This design was run with a modified .lib file in place of the original IHP SG13G2 PDK's. Gate delays, capacitances and power were changed (see the excerpt below), so these are not the results of the original IHP SG13G2. The PDK's .lef, .gds and wire RC files are unchanged.

[src/rtl/tm1638_display_writer_if.sv]
// Parallel side of the TM1638 display writer: update request/status plus
// the three-wire serial link (STB/CLK/DIO) to the TM1638 board.
interface tm1638_display_writer_if;
   logic        start;
   logic [63:0] seg_data;
   logic [7:0]  leds;
   logic [2:0]  brightness;
   logic        display_on;
   logic        busy;
   logic        done;
   logic        tm_stb;
   logic        tm_clk;
   logic        tm_dio;

   modport master (
      output start, seg_data, leds, brightness, display_on,
      input  busy, done, tm_stb, tm_clk, tm_dio
   );

   modport slave (
      input  start, seg_data, leds, brightness, display_on,
      output busy, done, tm_stb, tm_clk, tm_dio
   );
endinterface

[src/rtl/tm1638_display_writer.sv]
// TM1638 display writer: on one start pulse, latches eight segment bytes,
// eight LED bits and the brightness setting, then sends the three TM1638
// transactions (data-write command, address-0 + 16 data bytes, display
// control) over STB/CLK/DIO, LSB first. Write-only, no key scan.
module tm1638_display_writer #(
   parameter int CLK_DIV = 25
) (
   input  logic                   clk,
   input  logic                   rst,
   tm1638_display_writer_if.slave bus
);
   localparam int DW = $clog2(CLK_DIV) + 1;
   localparam logic [DW-1:0] DIV_LAST = DW'(CLK_DIV - 1);

   localparam logic [2:0] S_IDLE = 3'd0;
   localparam logic [2:0] S_T1   = 3'd1;
   localparam logic [2:0] S_GAP1 = 3'd2;
   localparam logic [2:0] S_T2   = 3'd3;
   localparam logic [2:0] S_GAP2 = 3'd4;
   localparam logic [2:0] S_T3   = 3'd5;
   localparam logic [2:0] S_TAIL = 3'd6;

   // Slots of D cycles inside a transaction; gaps use SETUP/LOW as halves.
   localparam logic [1:0] P_SETUP = 2'd0;
   localparam logic [1:0] P_LOW   = 2'd1;
   localparam logic [1:0] P_HIGH  = 2'd2;
   localparam logic [1:0] P_HOLD  = 2'd3;

   logic [2:0]    state_q;
   logic [1:0]    phase_q;
   logic [DW-1:0] div_q;
   logic [2:0]    bit_q;
   logic [4:0]    byte_q;
   logic [63:0]   seg_q;
   logic [7:0]    leds_q;
   logic [2:0]    bri_q;
   logic          on_q;
   logic          busy_q;
   logic          done_q;
   logic          stb_q;
   logic          sclk_q;
   logic          dio_q;

   logic          slot_end;
   logic          is_xfer;
   logic          last_bit;
   logic [4:0]    last_byte;
   logic [2:0]    nxt_bit;
   logic [4:0]    nxt_byte;
   logic [3:0]    addr;
   logic [7:0]    tx_byte;
   logic          nxt_dio;
   logic [2:0]    after_state;

   // Slot timing, position of the next bit to shift out, successor state
   always_comb begin
      slot_end  = (div_q == DIV_LAST);
      is_xfer   = (state_q == S_T1) || (state_q == S_T2) || (state_q == S_T3);
      last_byte = (state_q == S_T2) ? 5'd16 : 5'd0;
      last_bit  = (bit_q == 3'd7) && (byte_q == last_byte);
      if (phase_q == P_HIGH) begin
         nxt_bit  = bit_q + 3'd1;
         nxt_byte = byte_q + {4'd0, bit_q == 3'd7};
      end else begin
         nxt_bit  = 3'd0;
         nxt_byte = 5'd0;
      end
      case (state_q)
         S_T1:    after_state = S_GAP1;
         S_GAP1:  after_state = S_T2;
         S_T2:    after_state = S_GAP2;
         S_GAP2:  after_state = S_T3;
         S_T3:    after_state = S_TAIL;
         default: after_state = S_IDLE;
      endcase
   end

   // Byte being sent for the next bit: command bytes, or address-ordered data
   always_comb begin
      addr    = nxt_byte[3:0] - 4'd1;
      tx_byte = 8'h00;
      case (state_q)
         S_T1: tx_byte = 8'h40;
         S_T3: tx_byte = {4'h8, on_q, bri_q};
         S_T2: begin
            if (nxt_byte == 5'd0)
               tx_byte = 8'hC0;
            else if (addr[0])
               tx_byte = {7'd0, leds_q[addr[3:1]]};
            else
               tx_byte = seg_q[{addr[3:1], 3'b000} +: 8];
         end
         default: tx_byte = 8'h00;
      endcase
      nxt_dio = tx_byte[nxt_bit];
   end

   // Sequencer: accept/latch, slot divider, serial line drive, done pulse
   always_ff @(posedge clk or posedge rst) begin
      if (rst) begin
         state_q <= S_IDLE;
         phase_q <= P_SETUP;
         div_q   <= '0;
         bit_q   <= '0;
         byte_q  <= '0;
         seg_q   <= '0;
         leds_q  <= '0;
         bri_q   <= '0;
         on_q    <= 1'b0;
         busy_q  <= 1'b0;
         done_q  <= 1'b0;
         stb_q   <= 1'b1;
         sclk_q  <= 1'b1;
         dio_q   <= 1'b1;
      end else begin
         done_q <= 1'b0;
         if (state_q == S_IDLE) begin
            if (bus.start) begin
               seg_q   <= bus.seg_data;
               leds_q  <= bus.leds;
               bri_q   <= bus.brightness;
               on_q    <= bus.display_on;
               state_q <= S_T1;
               phase_q <= P_SETUP;
               div_q   <= '0;
               busy_q  <= 1'b1;
               stb_q   <= 1'b0;
            end
         end else if (!slot_end) begin
            div_q <= div_q + DW'(1);
         end else begin
            div_q <= '0;
            if (is_xfer) begin
               case (phase_q)
                  P_SETUP: begin
                     phase_q <= P_LOW;
                     bit_q   <= 3'd0;
                     byte_q  <= 5'd0;
                     sclk_q  <= 1'b0;
                     dio_q   <= nxt_dio;
                  end
                  P_LOW: begin
                     phase_q <= P_HIGH;
                     sclk_q  <= 1'b1;
                  end
                  P_HIGH: begin
                     if (last_bit) begin
                        phase_q <= P_HOLD;
                     end else begin
                        phase_q <= P_LOW;
                        bit_q   <= nxt_bit;
                        byte_q  <= nxt_byte;
                        sclk_q  <= 1'b0;
                        dio_q   <= nxt_dio;
                     end
                  end
                  default: begin
                     state_q <= after_state;
                     phase_q <= P_SETUP;
                     stb_q   <= 1'b1;
                     dio_q   <= 1'b1;
                  end
               endcase
            end else if (phase_q == P_SETUP) begin
               phase_q <= P_LOW;
            end else begin
               phase_q <= P_SETUP;
               state_q <= after_state;
               if (state_q == S_TAIL) begin
                  busy_q <= 1'b0;
                  done_q <= 1'b1;
               end else begin
                  stb_q <= 1'b0;
               end
            end
         end
      end
   end

   assign bus.busy   = busy_q;
   assign bus.done   = done_q;
   assign bus.tm_stb = stb_q;
   assign bus.tm_clk = sclk_q;
   assign bus.tm_dio = dio_q;
endmodule

[src/flat_wrapper.sv]
// flat-port wrapper written by rule: the top's interface ports become plain ports
module tm1638_display_writer_flat 
#(
   parameter int CLK_DIV = 25
)
  (clk, rst, bus_start, bus_seg_data, bus_leds, bus_brightness, bus_display_on, bus_busy, bus_done, bus_tm_stb, bus_tm_clk, bus_tm_dio);
  tm1638_display_writer_if bus_i ();
  input  logic clk;
  input  logic rst;
  input wire logic [$bits(bus_i.start)-1:0] bus_start;
  input wire logic [$bits(bus_i.seg_data)-1:0] bus_seg_data;
  input wire logic [$bits(bus_i.leds)-1:0] bus_leds;
  input wire logic [$bits(bus_i.brightness)-1:0] bus_brightness;
  input wire logic [$bits(bus_i.display_on)-1:0] bus_display_on;
  output wire logic [$bits(bus_i.busy)-1:0] bus_busy;
  output wire logic [$bits(bus_i.done)-1:0] bus_done;
  output wire logic [$bits(bus_i.tm_stb)-1:0] bus_tm_stb;
  output wire logic [$bits(bus_i.tm_clk)-1:0] bus_tm_clk;
  output wire logic [$bits(bus_i.tm_dio)-1:0] bus_tm_dio;
  assign bus_i.start = bus_start;
  assign bus_i.seg_data = bus_seg_data;
  assign bus_i.leds = bus_leds;
  assign bus_i.brightness = bus_brightness;
  assign bus_i.display_on = bus_display_on;
  assign bus_busy = bus_i.busy;
  assign bus_done = bus_i.done;
  assign bus_tm_stb = bus_i.tm_stb;
  assign bus_tm_clk = bus_i.tm_clk;
  assign bus_tm_dio = bus_i.tm_dio;
  tm1638_display_writer #(.CLK_DIV(CLK_DIV)) u_core (.clk(clk), .rst(rst), .bus(bus_i));
endmodule
[config.mk]
export PLATFORM = ihp-sg13g2
export DESIGN_NAME = tm1638_display_writer_flat
export DESIGN_NICKNAME = d
export VERILOG_FILES = /design/src/rtl/tm1638_display_writer_if.sv /design/src/rtl/tm1638_display_writer.sv /design/src/flat_wrapper.sv
export SDC_FILE = /design/constraint.sdc
export NUM_CORES = 1
export LEC_CHECK = 0
export BUFFER_PORTS_ARGS = -buffer_cell sg13g2_buf_4
export CAP_MARGIN = 20
export CORE_MARGIN = 17
export CORE_UTILIZATION = 50
export CTS_CLUSTER_SIZE = 4
export DETAILED_ROUTE_END_ITERATION = 16
export GPL_TIMING_DRIVEN = 1
export HOLD_SLACK_MARGIN = 0.03
export LIB_FILES = /design/modified/sg13g2_stdcell_typ_1p20V_25C.lib
export PLACE_DENSITY = 0.74
export SYNTH_ARGS = -nofsm -noshare
export SYNTH_HDL_FRONTEND = slang
export SYNTH_SLANG_ARGS = --single-unit
[constraint.sdc]
create_clock -name clk -period 3.6 [get_ports clk]
set_input_delay 0.54 -clock clk [delete_from_list [all_inputs] [get_ports clk]]
set_output_delay 0.54 -clock clk [all_outputs]
set_load 0.01 [all_outputs]
[ihp-sg13g2_excerpts/config.mk]
# Excerpt of ihp-sg13g2/config.mk
# The design's config.mk overrides what is set with ?=.
export DONT_USE_CELLS += \
sg13g2_lgcp_1 \
sg13g2_sighold \
sg13g2_slgcp_1 \
sg13g2_dfrbp_2
export MIN_ROUTING_LAYER    ?= Metal2
export MAX_ROUTING_LAYER    ?= Metal5
[ihp-sg13g2_excerpts/tech.lef]
# Excerpt of ihp-sg13g2/lef/sg13g2_tech.lef
LAYER Metal1
  TYPE ROUTING ;
  DIRECTION HORIZONTAL ;
  PITCH 0.42 ;
  WIDTH 0.16 ;
END Metal1
LAYER Metal2
  TYPE ROUTING ;
  DIRECTION VERTICAL ;
  PITCH 0.48 ;
  WIDTH 0.20 ;
END Metal2
LAYER Metal3
  TYPE ROUTING ;
  DIRECTION HORIZONTAL ;
  PITCH 0.42 ;
  WIDTH 0.20 ;
END Metal3
LAYER Metal4
  TYPE ROUTING ;
  DIRECTION VERTICAL ;
  PITCH 0.48 ;
  WIDTH 0.20 ;
END Metal4
LAYER Metal5
  TYPE ROUTING ;
  DIRECTION HORIZONTAL ;
  PITCH 0.42 ;
  WIDTH 0.20 ;
END Metal5
# Excerpt of ihp-sg13g2/lef/sg13g2_stdcell.lef
SITE CoreSite
  CLASS CORE ;
  SIZE 0.48 BY 3.78 ;
END CoreSite
[ihp-sg13g2_excerpts/setRC.tcl]
# Excerpt of ihp-sg13g2/setRC.tcl
# kohm/um and pF/um, for estimates until the routed wires are extracted.
set_layer_rc -layer Metal2 -resistance 2.53519E-03 -capacitance 1.69121E-04
set_layer_rc -layer Metal3 -resistance 1.54329E-03 -capacitance 1.82832E-04
set_layer_rc -layer Metal4 -resistance 6.31424E-04 -capacitance 1.66454E-04
set_layer_rc -layer Metal5 -resistance 6.84051E-04 -capacitance 8.57431E-05
set_wire_rc -signal -resistance 2.07259E-03 -capacitance 1.73072E-04
set_wire_rc -clock -resistance 2.48603E-03 -capacitance 1.44812E-04
[ihp-sg13g2_excerpts/modified/cells.lib]
/* modified .lib: these are not the original PDK's values */
/* Excerpt of the modified library that the flow read. It holds, for a selection of cell families,
   the type with the most instances after synthesis (run 1). Some cells of the worst setup path
   after synthesis (run 1) are included. Delay tables are given for some arcs of that path, cut to
   the rows and columns near its slews and loads. Where several tables fit an arc's edges, the
   slowest sets its delay; tables that set no delay on this path are left out. The other tables are
   samples, cut to their first index points. Everything else is left out. */
/* /design/modified/sg13g2_stdcell_typ_1p20V_25C.lib (modified) */
library (sg13g2_stdcell_typ_1p20V_25C) {
  delay_model : table_lookup;
  capacitive_load_unit (1,pf);
  leakage_power_unit : "1pW";
  time_unit : "1ns";
  voltage_unit : "1V";
  nom_voltage : 1.2;
  power_lut_template (POWER_7x7ds1) {
    variable_1 : input_transition_time;
    variable_2 : total_output_net_capacitance;
  }
  lu_table_template (TIMING_DELAY_7x7ds1) {
    variable_1 : input_net_transition;
    variable_2 : total_output_net_capacitance;
  }
  power_lut_template (passive_POWER_7x1ds1) {
    variable_1 : input_transition_time;
  }
  cell (sg13g2_a221oi_1) {
    area : 14.5152;
    cell_leakage_power : 292.034;
    pin (Y) {
      direction : "output";
      function : "!((A1*A2)+(B1*B2)+C1)";
      timing () {
        related_pin : "A2";
        timing_sense : negative_unate;
        timing_type : combinational;
        when : "(A1 * B1 * !B2 * !C1)";
        cell_rise (TIMING_DELAY_7x7ds1) {
          index_1 ("0.0186, 0.0966");
          index_2 ("0.001, 0.0234");
          values ( \
            "0.131669, 0.35329", \
            "0.165266, 0.388281" \
          );
        }
      }
    }
    pin (A1) {
      direction : "input";
      capacitance : 0.00281822;
    }
    pin (A2) {
      direction : "input";
      capacitance : 0.00285235;
    }
    pin (B1) {
      direction : "input";
      capacitance : 0.0027783;
    }
    pin (B2) {
      direction : "input";
      capacitance : 0.00286956;
    }
    pin (C1) {
      direction : "input";
      capacitance : 0.0027131;
    }
  }
  cell (sg13g2_and2_1) {
    area : 9.072;
    cell_leakage_power : 130.73;
    pin (X) {
      direction : "output";
      function : "(A*B)";
      timing () {
        related_pin : "A";
        timing_sense : positive_unate;
        timing_type : combinational;
        cell_fall (TIMING_DELAY_7x7ds1) {
          index_1 ("0.0186, 0.0966");
          index_2 ("0.001, 0.0234");
          values ( \
            "0.0794965, 0.15834", \
            "0.126812, 0.207621" \
          );
        }
      }
    }
    pin (A) {
      direction : "input";
      capacitance : 0.00261884;
    }
    pin (B) {
      direction : "input";
      capacitance : 0.0026122;
    }
  }
  cell (sg13g2_buf_1) {
    area : 7.2576;
    cell_leakage_power : 121.349;
    pin (X) {
      direction : "output";
      function : "A";
    }
    pin (A) {
      direction : "input";
      capacitance : 0.00172018;
    }
  }
  cell (sg13g2_buf_16) {
    area : 45.36;
    pin (X) {
      direction : "output";
      function : "A";
      timing () {
        related_pin : "A";
        timing_sense : positive_unate;
        timing_type : combinational;
        cell_rise (TIMING_DELAY_7x7ds1) {
          index_1 ("0.0186, 0.0966");
          index_2 ("0.001, 0.3744");
          values ( \
            "0.0598875, 0.139038", \
            "0.100163, 0.18059" \
          );
        }
      }
    }
    pin (A) {
      direction : "input";
      capacitance : 0.0129579;
    }
  }
  cell (sg13g2_dfrbpq_1) {
    area : 48.9888;
    cell_leakage_power : 954.665;
    pin (Q) {
      direction : "output";
      function : "IQ";
      timing () {
        related_pin : "CLK";
        timing_sense : non_unate;
        timing_type : rising_edge;
        cell_rise (TIMING_DELAY_7x7ds1) {
          index_1 ("0.0186, 0.0966, 0.174");
          index_2 ("0.001, 0.0234");
          values ( \
            "0.198516, 0.281376", \
            "0.246231, 0.329822", \
            "0.278831, 0.362268" \
          );
        }
      }
    }
    pin (CLK) {
      direction : "input";
      capacitance : 0.00213265;
      internal_power () {
        rise_power (passive_POWER_7x1ds1) {
          index_1 ("0.0186, 0.0966");
          values ( \
            "0.0110468, 0.0106605" \
          );
        }
      }
    }
    pin (D) {
      direction : "input";
      capacitance : 0.00109311;
    }
    pin (RESET_B) {
      direction : "input";
      capacitance : 0.00391673;
    }
    ff (IQ,IQN) {
      clear : "RESET_B'";
      clocked_on : "CLK";
      next_state : "D";
    }
  }
  cell (sg13g2_inv_1) {
    area : 5.4432;
    cell_leakage_power : 54.8128;
    pin (Y) {
      direction : "output";
      function : "!(A)";
      timing () {
        related_pin : "A";
        timing_sense : negative_unate;
        timing_type : combinational;
        cell_rise (TIMING_DELAY_7x7ds1) {
          index_1 ("0.0186, 0.0966, 0.174");
          index_2 ("0.001, 0.0234, 0.039");
          values ( \
            "0.0201534, 0.083199, 0.125574", \
            "0.0390367, 0.124831, 0.168895", \
            "0.0484701, 0.157809, 0.207012" \
          );
        }
      }
    }
    pin (A) {
      direction : "input";
      capacitance : 0.00235131;
    }
  }
  cell (sg13g2_mux2_1) {
    area : 18.144;
    cell_leakage_power : 362.118;
    pin (X) {
      direction : "output";
      function : "(!S*A0)+(S*A1)";
      timing () {
        related_pin : "S";
        timing_sense : negative_unate;
        timing_type : combinational;
        when : "(A0 * !A1)";
        cell_fall (TIMING_DELAY_7x7ds1) {
          index_1 ("0.0966, 0.174, 0.3294");
          index_2 ("0.001, 0.0234, 0.039");
          values ( \
            "0.245949, 0.340336, 0.392172", \
            "0.27637, 0.370589, 0.422638", \
            "0.320008, 0.414361, 0.466267" \
          );
        }
      }
      internal_power () {
        related_pin : "S";
        rise_power (POWER_7x7ds1) {
          index_1 ("0.0186, 0.0966");
          index_2 ("0.001, 0.0234, 0.039");
          values ( \
            "0.0129798, 0.013524, 0.0135634", \
            "0.0128492, 0.0133658, 0.0134493" \
          );
        }
      }
    }
    pin (A0) {
      direction : "input";
      capacitance : 0.00272494;
    }
    pin (A1) {
      direction : "input";
      capacitance : 0.00282692;
    }
    pin (S) {
      direction : "input";
      capacitance : 0.0049493;
    }
  }
  cell (sg13g2_nand2_1) {
    area : 7.2576;
    cell_leakage_power : 78.8082;
    pin (Y) {
      direction : "output";
      function : "!(A*B)";
    }
    pin (A) {
      direction : "input";
      capacitance : 0.00282821;
    }
    pin (B) {
      direction : "input";
      capacitance : 0.00291856;
    }
  }
  cell (sg13g2_nand3_1) {
    area : 9.072;
    pin (Y) {
      direction : "output";
      function : "!(A*B*C)";
      timing () {
        related_pin : "A";
        timing_sense : negative_unate;
        timing_type : combinational;
        cell_fall (TIMING_DELAY_7x7ds1) {
          index_1 ("0.0186, 0.0966");
          index_2 ("0.001, 0.0234");
          values ( \
            "0.0478833, 0.196465", \
            "0.0756685, 0.236618" \
          );
        }
      }
    }
    pin (A) {
      direction : "input";
      capacitance : 0.00282217;
    }
    pin (B) {
      direction : "input";
      capacitance : 0.0029493;
    }
    pin (C) {
      direction : "input";
      capacitance : 0.00291959;
    }
  }
  cell (sg13g2_nor2_1) {
    area : 7.2576;
    cell_leakage_power : 72.9727;
    pin (Y) {
      direction : "output";
      function : "!(A+B)";
    }
    pin (A) {
      direction : "input";
      capacitance : 0.00279743;
    }
    pin (B) {
      direction : "input";
      capacitance : 0.00268554;
    }
  }
  cell (sg13g2_nor4_1) {
    area : 10.8864;
    pin (Y) {
      direction : "output";
      function : "!(A+B+C+D)";
      timing () {
        related_pin : "D";
        timing_sense : negative_unate;
        timing_type : combinational;
        cell_rise (TIMING_DELAY_7x7ds1) {
          index_1 ("0.0186, 0.0966");
          index_2 ("0.001, 0.0234, 0.039");
          values ( \
            "0.0976569, 0.466737, 0.718006", \
            "0.131164, 0.501639, 0.754082" \
          );
        }
      }
    }
    pin (A) {
      direction : "input";
      capacitance : 0.00274781;
    }
    pin (B) {
      direction : "input";
      capacitance : 0.00276276;
    }
    pin (C) {
      direction : "input";
      capacitance : 0.00273454;
    }
    pin (D) {
      direction : "input";
      capacitance : 0.00260598;
    }
  }
  cell (sg13g2_o21ai_1) {
    area : 9.072;
    cell_leakage_power : 139.304;
    pin (Y) {
      direction : "output";
      function : "!((A1+A2)*B1)";
      timing () {
        related_pin : "A1";
        timing_sense : negative_unate;
        timing_type : combinational;
        cell_rise (TIMING_DELAY_7x7ds1) {
          index_1 ("0.0186, 0.0966");
          index_2 ("0.001, 0.0234");
          values ( \
            "0.0641678, 0.214682", \
            "0.0915344, 0.245791" \
          );
        }
      }
      internal_power () {
        related_pin : "B1";
        rise_power (POWER_7x7ds1) {
          index_1 ("0.0186, 0.0966, 0.174");
          index_2 ("0.001, 0.0234, 0.039");
          values ( \
            "0.00288265, 0.00375682, 0.00374384", \
            "0.0026216, 0.00335506, 0.0034214", \
            "0.00287399, 0.00310884, 0.00334094" \
          );
        }
      }
    }
    pin (A1) {
      direction : "input";
      capacitance : 0.00306811;
    }
    pin (A2) {
      direction : "input";
      capacitance : 0.00303995;
    }
    pin (B1) {
      direction : "input";
      capacitance : 0.00292076;
    }
  }
  cell (sg13g2_or3_1) {
    area : 12.7008;
    cell_leakage_power : 203.611;
    pin (X) {
      direction : "output";
      function : "(A+B+C)";
      timing () {
        related_pin : "A";
        timing_sense : positive_unate;
        timing_type : combinational;
        cell_rise (TIMING_DELAY_7x7ds1) {
          index_1 ("0.0186, 0.0966");
          index_2 ("0.001, 0.0234, 0.039");
          values ( \
            "0.0884423, 0.18111, 0.240993", \
            "0.144456, 0.237663, 0.297491" \
          );
        }
      }
    }
    pin (A) {
      direction : "input";
      capacitance : 0.00249046;
    }
    pin (B) {
      direction : "input";
      capacitance : 0.00242652;
    }
    pin (C) {
      direction : "input";
      capacitance : 0.00230696;
    }
  }
  cell (sg13g2_xnor2_1) {
    area : 14.5152;
    cell_leakage_power : 208.401;
    pin (Y) {
      direction : "output";
      function : "!(A^B)";
      timing () {
        related_pin : "A";
        timing_sense : non_unate;
        timing_type : combinational;
        cell_rise (TIMING_DELAY_7x7ds1) {
          index_1 ("0.0186, 0.0966");
          index_2 ("0.001, 0.0234, 0.039");
          values ( \
            "0.0625555, 0.214377, 0.317799", \
            "0.0942285, 0.25137, 0.355211" \
          );
        }
      }
    }
    pin (A) {
      direction : "input";
      capacitance : 0.00562179;
    }
    pin (B) {
      direction : "input";
      capacitance : 0.00508831;
    }
  }
}
The following results are with the modified .lib, not the original.
# [The excerpt's cells in the synthesized netlist (run 1)]
[synth_cells_by_type] cell="dfrbpq_1" n=100 total_area_um2=4898.9
[synth_cells_by_type] cell="mux2_1" n=88 total_area_um2=1596.7
[synth_cells_by_type] cell="o21ai_1" n=44 total_area_um2=399.2
[synth_cells_by_type] cell="nand2_1" n=39 total_area_um2=283.0
[synth_cells_by_type] cell="nor2_1" n=24 total_area_um2=174.2
[synth_cells_by_type] cell="and2_1" n=22 total_area_um2=199.6
[synth_cells_by_type] cell="inv_1" n=21 total_area_um2=114.3
[synth_cells_by_type] cell="buf_1" n=18 total_area_um2=130.6
[synth_cells_by_type] cell="nand3_1" n=16 total_area_um2=145.2
[synth_cells_by_type] cell="a221oi_1" n=15 total_area_um2=217.7
[synth_cells_by_type] cell="nor4_1" n=12 total_area_um2=130.6
[synth_cells_by_type] cell="xnor2_1" n=4 total_area_um2=58.1
[synth_cells_by_type] cell="or3_1" n=4 total_area_um2=50.8
[synth_cells_by_type] cell="buf_16" n=1 total_area_um2=45.4
[synth_cells_by_type] cell="other types (22)" n=119 total_area_um2=1427.7
[synth_cells_by_type] cell="total" n=527 total_area_um2=9871.9

# [Cell delays on the worst setup path before layout (run 1)]
# OpenSTA, ideal clock, no wires.
[synth_path_start] kind="register -> register" launch_clock_arrival_ns=0.0000
[synth_arcs] cell="dfrbpq_1" pins="CLK -> Q" edges="rise -> rise" input_slew_ns=0.0000 fanout=1 load_pF=0.0132 arc_delay_ns=0.2321 t_out_ns=0.2321
[synth_arcs] cell="buf_16" pins="A -> X" edges="rise -> rise" input_slew_ns=0.0811 fanout=9 load_pF=0.0277 arc_delay_ns=0.0979 t_out_ns=0.3300
[synth_arcs] cell="nand3_1" pins="A -> Y" edges="rise -> fall" input_slew_ns=0.0254 fanout=1 load_pF=0.0027 arc_delay_ns=0.0616 t_out_ns=0.3916
[synth_arcs] cell="buf_4" pins="A -> X" edges="fall -> fall" input_slew_ns=0.0529 fanout=10 load_pF=0.0332 arc_delay_ns=0.1085 t_out_ns=0.5001
[synth_arcs] cell="and2_1" pins="A -> X" edges="fall -> fall" input_slew_ns=0.0436 fanout=1 load_pF=0.0027 arc_delay_ns=0.1007 t_out_ns=0.6008
[synth_arcs] cell="buf_4" pins="A -> X" edges="fall -> fall" input_slew_ns=0.0301 fanout=6 load_pF=0.0181 arc_delay_ns=0.0854 t_out_ns=0.6862
[synth_arcs] cell="nor2_1" pins="B -> Y" edges="fall -> rise" input_slew_ns=0.0312 fanout=3 load_pF=0.0130 arc_delay_ns=0.1525 t_out_ns=0.8387
[synth_arcs] cell="mux2_1" pins="S -> X" edges="rise -> fall" input_slew_ns=0.1759 fanout=1 load_pF=0.0025 arc_delay_ns=0.2833 t_out_ns=1.1220
[synth_arcs] cell="nor4_1" pins="D -> Y" edges="fall -> rise" input_slew_ns=0.0490 fanout=1 load_pF=0.0027 arc_delay_ns=0.1386 t_out_ns=1.2606
[synth_arcs] cell="nor4_1" pins="D -> Y" edges="rise -> fall" input_slew_ns=0.1535 fanout=1 load_pF=0.0026 arc_delay_ns=0.0925 t_out_ns=1.3532
[synth_arcs] cell="a21o_1" pins="A2 -> X" edges="fall -> fall" input_slew_ns=0.0665 fanout=1 load_pF=0.0028 arc_delay_ns=0.1387 t_out_ns=1.4919
[synth_arcs] cell="a221oi_1" pins="A2 -> Y" edges="fall -> rise" input_slew_ns=0.0304 fanout=1 load_pF=0.0011 arc_delay_ns=0.1376 t_out_ns=1.6295
[synth_capture] arrival_time_ns=1.6295 t_required_ns=3.4226 slack_ns=1.7931

The following results are with the modified .lib, not the original.
==> flow_summary.toml, run 1 <==
[die]
dieWidth_um = 175
nWellTaps = 0
coreArea_sq_um = 19100
dieArea_sq_um = 30500
initial_core_util = 0.518
fp-row-count = 36
io_pins = 84
die_h_um = 175

[setup_path]
path_class = "reg2reg"
path_delay_family = "simple AND/OR/NAND/NOR gates"
worstReg2RegStart = "u_core.bit_q[1]"
cp-endpoint = "u_core.bus.tm_dio"
start_kind = "flop"
worst-r2r-setup-slack_ps = 910
slowest_stage = "a221oi_1"
endpoint_kind = "flop"
critical_path.max_fanout = 8
critPathArrivalTime_ps = 2790
worstSetupPathDepth = 9
cp_common_cell = "a221oi_1"
rr_endpoint = "u_core.bus.tm_dio"
crit_path_max_incr_delay_ps = 640
crit_path_start = "u_core.bit_q[1]"
cp_num_buf_inv = 1
required_ps = 3690
r2r_cells = 9
cp_cell_sequence = "nand3_1, a221oi_1, nand2_2, buf_1, nor3_2, nor3_1, nor4_1, a221oi_1, a221oi_1"

[clocking]
cts_setup_buffers = 0
cts_hold_buf = 0
insertion_delay_ps = 290
cts.sinks = 100
clk_pin_slew_ps = 30
root_buffer = "buf_8"
cts-resized-gates = 0
cts_tree = "done"
htree_levels = 4
clockBufferDepth = 2
cts_buffers = 17

[synth]
synth_warnings = 1
synth_area_leader_cell = "dfrbpq_1"
yosys-top-cells-count = "dfrbpq_1 (100), mux2_1 (88), o21ai_1 (44), nand2_1 (39), nor2_1 (24)"
synth_cell_types = 36
yosys_register_bits = 100
syn_inst = 527
synth.most_common_cell = "dfrbpq_1"
yosysSeqAreaShare = 0.496
syn_avg_cell_area_sq_um = 18.7
syn_area_sq_um = 9870
synthTopCellsByArea = "dfrbpq_1 (50%), mux2_1 (16%), o21ai_1 (4.0%)"
synth_ff_type = "dfrbpq_1"
syn-num-nets = 606
yosys.area.top_type_share = 0.496

[global_routing]
grt_use_metal4 = 0.00873
grt.overflow.total = 0
metal3_usage = 0.133
grt_most_used_layer = "Metal2"
metal2_usage = 0.222
grtUsageTotal = 0.0881
grt_max_degree = 17
grt_pass1_vias = 4552
antenna_found_initial = 0
grt_pass1_wl_um = 30400

[sta]
setup_viol = 0
drv_fanout = 1
worstMarginPinSlew_ps = 663
max-slew-margin-rel = 0.736
fin_tns_setup_ps = 0
max_freq_ghz = 0.371
fin_worst_skew_ps = 7.12
grt_setup_unrepaired = "false"
finalMaxSlewViolations = 0
layout_min_cycle_time_ps = 2690
finalCritPeriodShare = 0.748
hold_violations = 0

[detailed_routing]
firstDrtPassIters = 5
ant_nets = 0
vias = 4258
viasPerCell = 6.60
wl_um = 19200
wl_per_cell_um = 29.7
drc = 0
drtIter0Drc = 307

[outcome]
violations = "fanout limit"
status = "finished with violations"

[placed_design]
hpwl_um = 15500
finalWeightedCongestion = 0.514
io_buffers = 83
post_dp_cell_area_sq_um = 10900

[final_layout]
drive_gt1_frac = 0.178
design_area_sq_um = 11800
final_nets = 714
area.growth.synth_to_final_pct = 19.1
antenna_cells = 0

[power_and_ir_drop]
peakVddDrop_mv = 4.63
power.leakage_nw = 596
report.power.total_w = 0.00257
pwr_density_cell_nw_per_um2 = 218

[flow_run]
drv_cap = 0

[min_path]
hp-class = "reg2reg"
[layout make-up]
type | instances | area, sq um
clock buffer | 17 | 749
clock inverter | 12 | 65.3
fill | 931 | 7320
inverter | 21 | 114
multi-input combinational | 359 | 4340
sequential | 100 | 4900
timing repair buffer | 136 | 1590
[cells in the final DEF (no fill, tap or decap), types with 6 or more instances in the layout]
cell | Yosys | layout
nor3_1 | 15 | 15
dfrbpq_1 | 100 | 100
a21oi_1 | 15 | 15
mux2_1 | 88 | 88
o21ai_1 | 44 | 44
nand3_1 | 16 | 16
buf_16 | 1 | 16
nand3b_1 | 7 | 7
and3_1 | 6 | 6
nor4_1 | 12 | 12
buf_4 | 9 | 83
and2_1 | 22 | 22
buf_1 | 18 | 53
nand2_1 | 39 | 39
nor2_1 | 24 | 24
inv_1 | 21 | 33
a221oi_1 | 15 | 15
a22oi_1 | 7 | 7
[cell families (layout without fill, tap and decap cells)]
logic type	Yosys count	in the layout	synth area share
compound gates	89	89	0.0948
xor+xnor	8	8	0.0118
buf+inv	68	186	0.0645
flops	100	100	0.496
mux	89	89	0.166
simple gates	173	173	0.167
[tightest hold or removal path, cell delays in order (launching register included)]
cell and delay [ps]:
dfrbpq_1 220, o21ai_1 40, nand2_1 40
[metrics by stage]
stage / util / instances / hold WS, ps / setup WS, ps
2_1_floorplan: - / 527 / 321 / 1420
3_3_place_gp: 0.574 / 616 / 339 / 1150
3_5_place_dp: 0.574 / 616 / 343 / 995
4_1_cts: 0.616 / 645 / 353 / 959
5_1_grt: 0.616 / 645 / 377 / 592
6_report: 0.616 / 645 / 350 / 906
[where the power goes]
| part | switching (W) | internal, W |
|---|---|---|
| Clock | 0.000275 | 0.000736 |
| Sequential | 0 | 0.00149 |
| Combinational | 0.0000203 | 0.0000458 |
| Total | 0.000295 | 0.00227 |
[registers in the layout (all words and copies together), names as in the netlist, 2 cells and up]
name            cells
u_core.seg_q       64
u_core.leds_q       8
u_core.div_q        6
u_core.byte_q       5
u_core.bit_q        3
u_core.bri_q        3
u_core.state_q      3
u_core.phase_q      2
[metal layers]
layer,share of wire,wire [um],vias up
Metal1,-,-,2170
Metal2,0.52,9960,1925
Metal3,0.42,8070,156
Metal4,0.056,1080,7
Metal5,0.0034,65,-
[worst min-delay path by stage]
stage | from | endpoint | slack [ps] | cells after the start
floorplan | u_core.div_q[5] | u_core.div_q[5] | 320 | 2
global placement | u_core.div_q[5] | u_core.div_q[5] | 340 | 2
detailed placement | u_core.div_q[5] | u_core.div_q[5] | 340 | 2
CTS | u_core.div_q[5] | u_core.div_q[5] | 350 | 2
global route | u_core.div_q[5] | u_core.div_q[5] | 380 | 2
finish | u_core.div_q[5] | u_core.div_q[5] | 350 | 2
(Power assumes the default switching activity.)
==> inputs of run 2 (changes only) <==
- PLACE_DENSITY: 0.74 -> 0.77
- clock period: 3.6 -> 2.3 ns (I/O delays scaled with it)
The following results are with the modified .lib, not the original.
==> run 2 against run 1 <==
Compared with the run above: the flow still finishes with violations (fanout limit); core utilization is 1.2 points higher; worst setup slack got worse by 770 ps; flip-flop and latch count did not move; clock skew decreased by 1.4 ps; final cell count grew 4.0%; clock power grew 57%; routed wire length rose by 4.0%; non-clock buffer count grew 26; hold slack got worse by 37 ps; sequential share of layout area decreased by 0.72 points; cell area grew 1.9%; critical path depth up 2; largest power group unchanged; highest routed layer unchanged.
==> flow_summary.toml, run 2 (synthesis gave the netlist of run 1 again) <==
[outcome]
status = "finished with violations"
violations = "fanout limit"

[setup_path]
critPathArrivalTime_ps = 2270
slowest_stage = "nor3_2"
required_ps = 2410
endpoint_kind = "flop"
path_class = "reg2reg"
rr_endpoint = "u_core.bus.tm_dio"
crit_path_max_incr_delay_ps = 320
critical_path.max_fanout = 8
cp_cell_sequence = "nand3_1, buf_1, and2_2, buf_1, nor3_2, buf_1, buf_1, a221oi_1, nor3_1, nand3b_1, a221oi_1"
worst-r2r-setup-slack_ps = 130
r2r_cells = 11
worstReg2RegStart = "u_core.bit_q[2]"
start_kind = "flop"
cp_common_cell = "buf_1"

[final_layout]
final_common_cell = "dfrbpq_1"
regMostFlops = "u_core.seg_q"
fin_util = 0.628
drive_gt1_frac = 0.191
largest_register_ffs = 64
final_cell_mix = "dfrbpq_1 (97), mux2_1 (88), buf_4 (83)"
top_regs = "u_core.seg_q: 64 flops, u_core.leds_q: 8 flops, u_core.div_q: 6 flops"
area.growth.synth_to_final_pct = 21.3
final_nets = 740
antenna_cells = 0
fin_cells = 671

[global_routing]
grt.overflow.total = 0
grt_pass1_wl_um = 31300
antenna_found_initial = 0
grtUsageTotal = 0.0901
grt_pass1_vias = 4581
grt_max_degree = 17

[sta]
hold_violations = 0
fin_worst_skew_ps = 5.72
finalCritPeriodShare = 0.942
fin_ws_ps = 132
fin_tns_setup_ps = 0
finalMaxSlewViolations = 0
setup_viol = 0
max-slew-margin-rel = 0.836
grt_setup_unrepaired = "false"
max_freq_ghz = 0.461
drv_fanout = 1
layout_min_cycle_time_ps = 2170
worstMarginPinSlew_ps = 410

[clocking]
clockBufferDepth = 2
insertion_delay_ps = 280
cts_tree = "done"
root_buffer = "buf_8"
clk_pin_slew_ps = 30
cts_hold_buf = 0
htree_levels = 4
cts.sinks = 100
cts_buffers = 17

[power_and_ir_drop]
pwr_density_cell_nw_per_um2 = 336
peakVddDrop_mv = 4.59
power.leakage_nw = 594

[die]
dieArea_sq_um = 30500
initial_core_util = 0.518
io_pins = 84
die_h_um = 175
coreArea_sq_um = 19100
fp-row-count = 36
nWellTaps = 0
dieWidth_um = 175

[detailed_routing]
ant_nets = 0
drtIter0Drc = 303
wl_metal2_um = 10200
drc = 0
viasPerCell = 6.64
vias = 4457
wl_um = 19900
wl_metal4_um = 1360
wl_per_cell_um = 29.7
wl_metal3_um = 8340
firstDrtPassIters = 5

[placed_design]
io_buffers = 83
hpwl_um = 15900
place_ws_ps = 41.5
finalWeightedCongestion = 0.542
place_inst = 635

[min_path]
hp-start = "bus_seg_data[31]"
hp-class = "in2reg"
whs_path_depth = 2
worst_hold_path.endpoint = "u_core.seg_q[31]"

[flow_run]
drv_cap = 0
[run 2: stage by stage]
step | hold WS, ps | area [sq um] | total power, W
final | 313 | 12000 | 0.00402
after global routing | 285 | 12000 | 0.00412
after CTS | 294 | 11900 | 0.00404
after detailed placement | 349 | 11100 | 0.00245
after global placement | 336 | 11100 | 0.00245
after floorplan | 321 | 9870 | 0.00237
[run 2: cell type report]
class	count	area (sq um)
clock buffer	17	749
clock inverter	12	65.3
fill	884	7100
inverter	21	114
multi-input combinational	359	4350
sequential	100	4900
timing repair buffer	162	1790
[run 2: worst max-delay path by stage]
stage,cells after the start,to,slack [ps],start
detailed placement,10,u_core.bus.tm_dio,40,u_core.bit_q[2]
global route,11,u_core.bus.tm_dio,6,u_core.bit_q[2]
CTS,10,u_core.bus.tm_dio,20,u_core.bit_q[2]
global placement,10,u_core.bus.tm_dio,150,u_core.bit_q[2]
finish,11,u_core.bus.tm_dio,130,u_core.bit_q[2]
floorplan,1,u_core.bit_q[0],310,rst
[run 2: repair_timing]
action,CTS,global route
resized for setup,0,11
endpoints found under the setup margin,0,1
setup buffers,0,7
[run 2: power by group]
group	switching, W	internal [W]
combinational	0.0000321	0.0000717
sequential	0	0.00233
clock	0.000438	0.00115
[run 2: worst max-delay path, delay by kind of cell (launching register included)]
family,cells,cell delay (ps)
simple gates,5,1040
buf+inv,4,490
compound gates,2,180
flops,1,270
[run 2: layer usage]
layer | track usage | share of wire
Metal5 | 0 | 0.00095
Metal4 | 0.00311 | 0.068
Metal3 | 0.135 | 0.42
Metal2 | 0.235 | 0.51
==> inputs of run 3 (changes only) <==
- GPL_TIMING_DRIVEN: 1 -> default
- SETUP_SLACK_MARGIN: default -> 0.5
The following results are with the modified .lib, not the original.
==> run 3 against run 2 <==
Compared with the run above: register-to-register slack better by 140 ps; sequential share of layout area decreased by 1.6 points; final cell count grew 4.5%; die area unchanged; the flow still finishes with violations (fanout limit); routed wire length up 2.2%; clock skew decreased by 3.5 ps; sequential power barely moved; critical endpoint unchanged; maximum frequency up 6.7%; clock power is essentially flat.
==> flow_summary.toml, run 3 (synthesis gave the netlist of run 1 again) <==
[final_layout]
final_common_cell = "dfrbpq_1"
area.growth.synth_to_final_pct = 26.3
largest_register_ffs = 64
top_regs = "u_core.seg_q: 64 flops, u_core.leds_q: 8 flops, u_core.div_q: 6 flops"
antenna_cells = 0
final_nets = 770
drive_gt1_frac = 0.258
final-seq-area_sq_um = 4910
final_cell_mix = "dfrbpq_1 (94), mux2_1 (88), buf_4 (86)"
fillers = 883
multi_input_area_sq_um = 4490
regMostFlops = "u_core.seg_q"

[setup_path]
critPathArrivalTime_ps = 2130
path_class = "reg2reg"
crit_path_start = "u_core.bit_q[0]"
endpoint_kind = "flop"
cp-endpoint = "u_core.bus.tm_dio"
start_kind = "flop"
r2r_cells = 11
rr_endpoint = "u_core.bus.tm_dio"
worst-r2r-setup-slack_ps = 270
worstReg2RegStart = "u_core.bit_q[0]"
critical_path.max_fanout = 8
required_ps = 2400

[placed_design]
hpwl_um = 15500
io_buffers = 83
finalWeightedCongestion = 0.540
place_ws_ps = 161

[clocking]
cts_tree = "done"
htree_levels = 4
insertion_delay_ps = 280
root_buffer = "buf_8"
cts_buffers = 17
clk_pin_slew_ps = 30
cts.sinks = 100
clockBufferDepth = 2

[die]
dieWidth_um = 175
initial_core_util = 0.518
io_pins = 84
fp-row-count = 36
die_h_um = 175
dieArea_sq_um = 30500
coreArea_sq_um = 19100
nWellTaps = 0

[outcome]
violations = "fanout limit"
status = "finished with violations"

[sta]
worstMarginPinSlew_ps = 460
setup_viol = 0
grt_setup_unrepaired = "true"
worst_hold_slack_ps = 315
fin_worst_skew_ps = 2.26
finalMaxSlewViolations = 0
max_freq_ghz = 0.492
fin_ws_ps = 269
drv_fanout = 1
finalCritPeriodShare = 0.883
fin_tns_setup_ps = 0
hold_violations = 0
layout_min_cycle_time_ps = 2030
max-slew-margin-rel = 0.816

[detailed_routing]
wl_um = 20400
wl_per_cell_um = 29.1
viasPerCell = 6.51
drtIter0Drc = 338
vias = 4563
firstDrtPassIters = 4
drc = 0
ant_nets = 0

[power_and_ir_drop]
peakVddDrop_mv = 5.63
pwr_density_cell_nw_per_um2 = 322
power.leakage_nw = 567
report.power.total_w = 0.00402

[global_routing]
grt_pass1_vias = 4617
grtUsageTotal = 0.0892
grt.overflow.total = 0
antenna_found_initial = 0
grt_pass1_wl_um = 31200
grt_max_degree = 17

[min_path]
whs_path_depth = 3
hp-class = "in2reg"

[flow_run]
drv_cap = 0
[run 3: what timing repair did]
action | 4_1_cts | 5_1_grt
pin swaps | 25 | 21
gates resized for setup | 42 | 20
cloned | 0 | 0
hold buffers | 0 | 0
setup buffers | 24 | 18
endpoints found under the setup margin | 32 | 43
[run 3: power breakdown]
part	switching (W)	total [W]	internal [W]
logic	0.0000322	0.000104	0.0000721
registers	0	0.00233	0.00233
clock network	0.000434	0.00159	0.00115
total	0.000467	0.00402	0.00355
[run 3: layout make-up]
cell class	count	share of cell area
Clock buffer	17	0.0601
Clock inverter	12	0.00524
Inverter	21	0.00946
Multi-Input combinational cell	359	0.360
Sequential cell	100	0.394
Timing Repair Buffer	192	0.171
[run 3: routing by layer]
metal | global-route usage | vias to the layer above | wire (um)
Metal1 | - | 2281 | -
Metal2 | 0.235 | 2052 | 10500
Metal3 | 0.133 | 228 | 8420
Metal4 | 0.00104 | 2 | 1420
Metal5 | 0 | - | 3
[run 3: how the worst min path moves through the flow]
stage                            to  slack (ps)       startpoint
finish              u_core.div_q[2]         310        bus_start
global route        u_core.seg_q[6]         290  bus_seg_data[6]
CTS                 u_core.seg_q[9]         300  bus_seg_data[9]
detailed placement  u_core.bus.busy         350  u_core.bus.busy
global placement    u_core.div_q[5]         330  u_core.div_q[5]
floorplan           u_core.div_q[5]         320  u_core.div_q[5]
[run 3: critical path, cell delays in order (launching register included)]
cell	delay (ps)
dfrbpq_2	260
nand3_1	150
buf_1	110
a221oi_1	170
buf_2	140
buf_8	100
and2_1	260
a21oi_2	70
a221oi_1	200
nor3_2	110
nor4_2	200
a221oi_1	80
[run 3: through the flow]
stage | std cells | instance area (sq um) | util
3_3_place_gp | 630 | 11100 | 0.580
5_1_grt | 701 | 12500 | 0.654
3_5_place_dp | 630 | 11100 | 0.580
2_1_floorplan | 527 | 9880 | -
4_1_cts | 683 | 12200 | 0.640
6_report | 701 | 12500 | 0.654
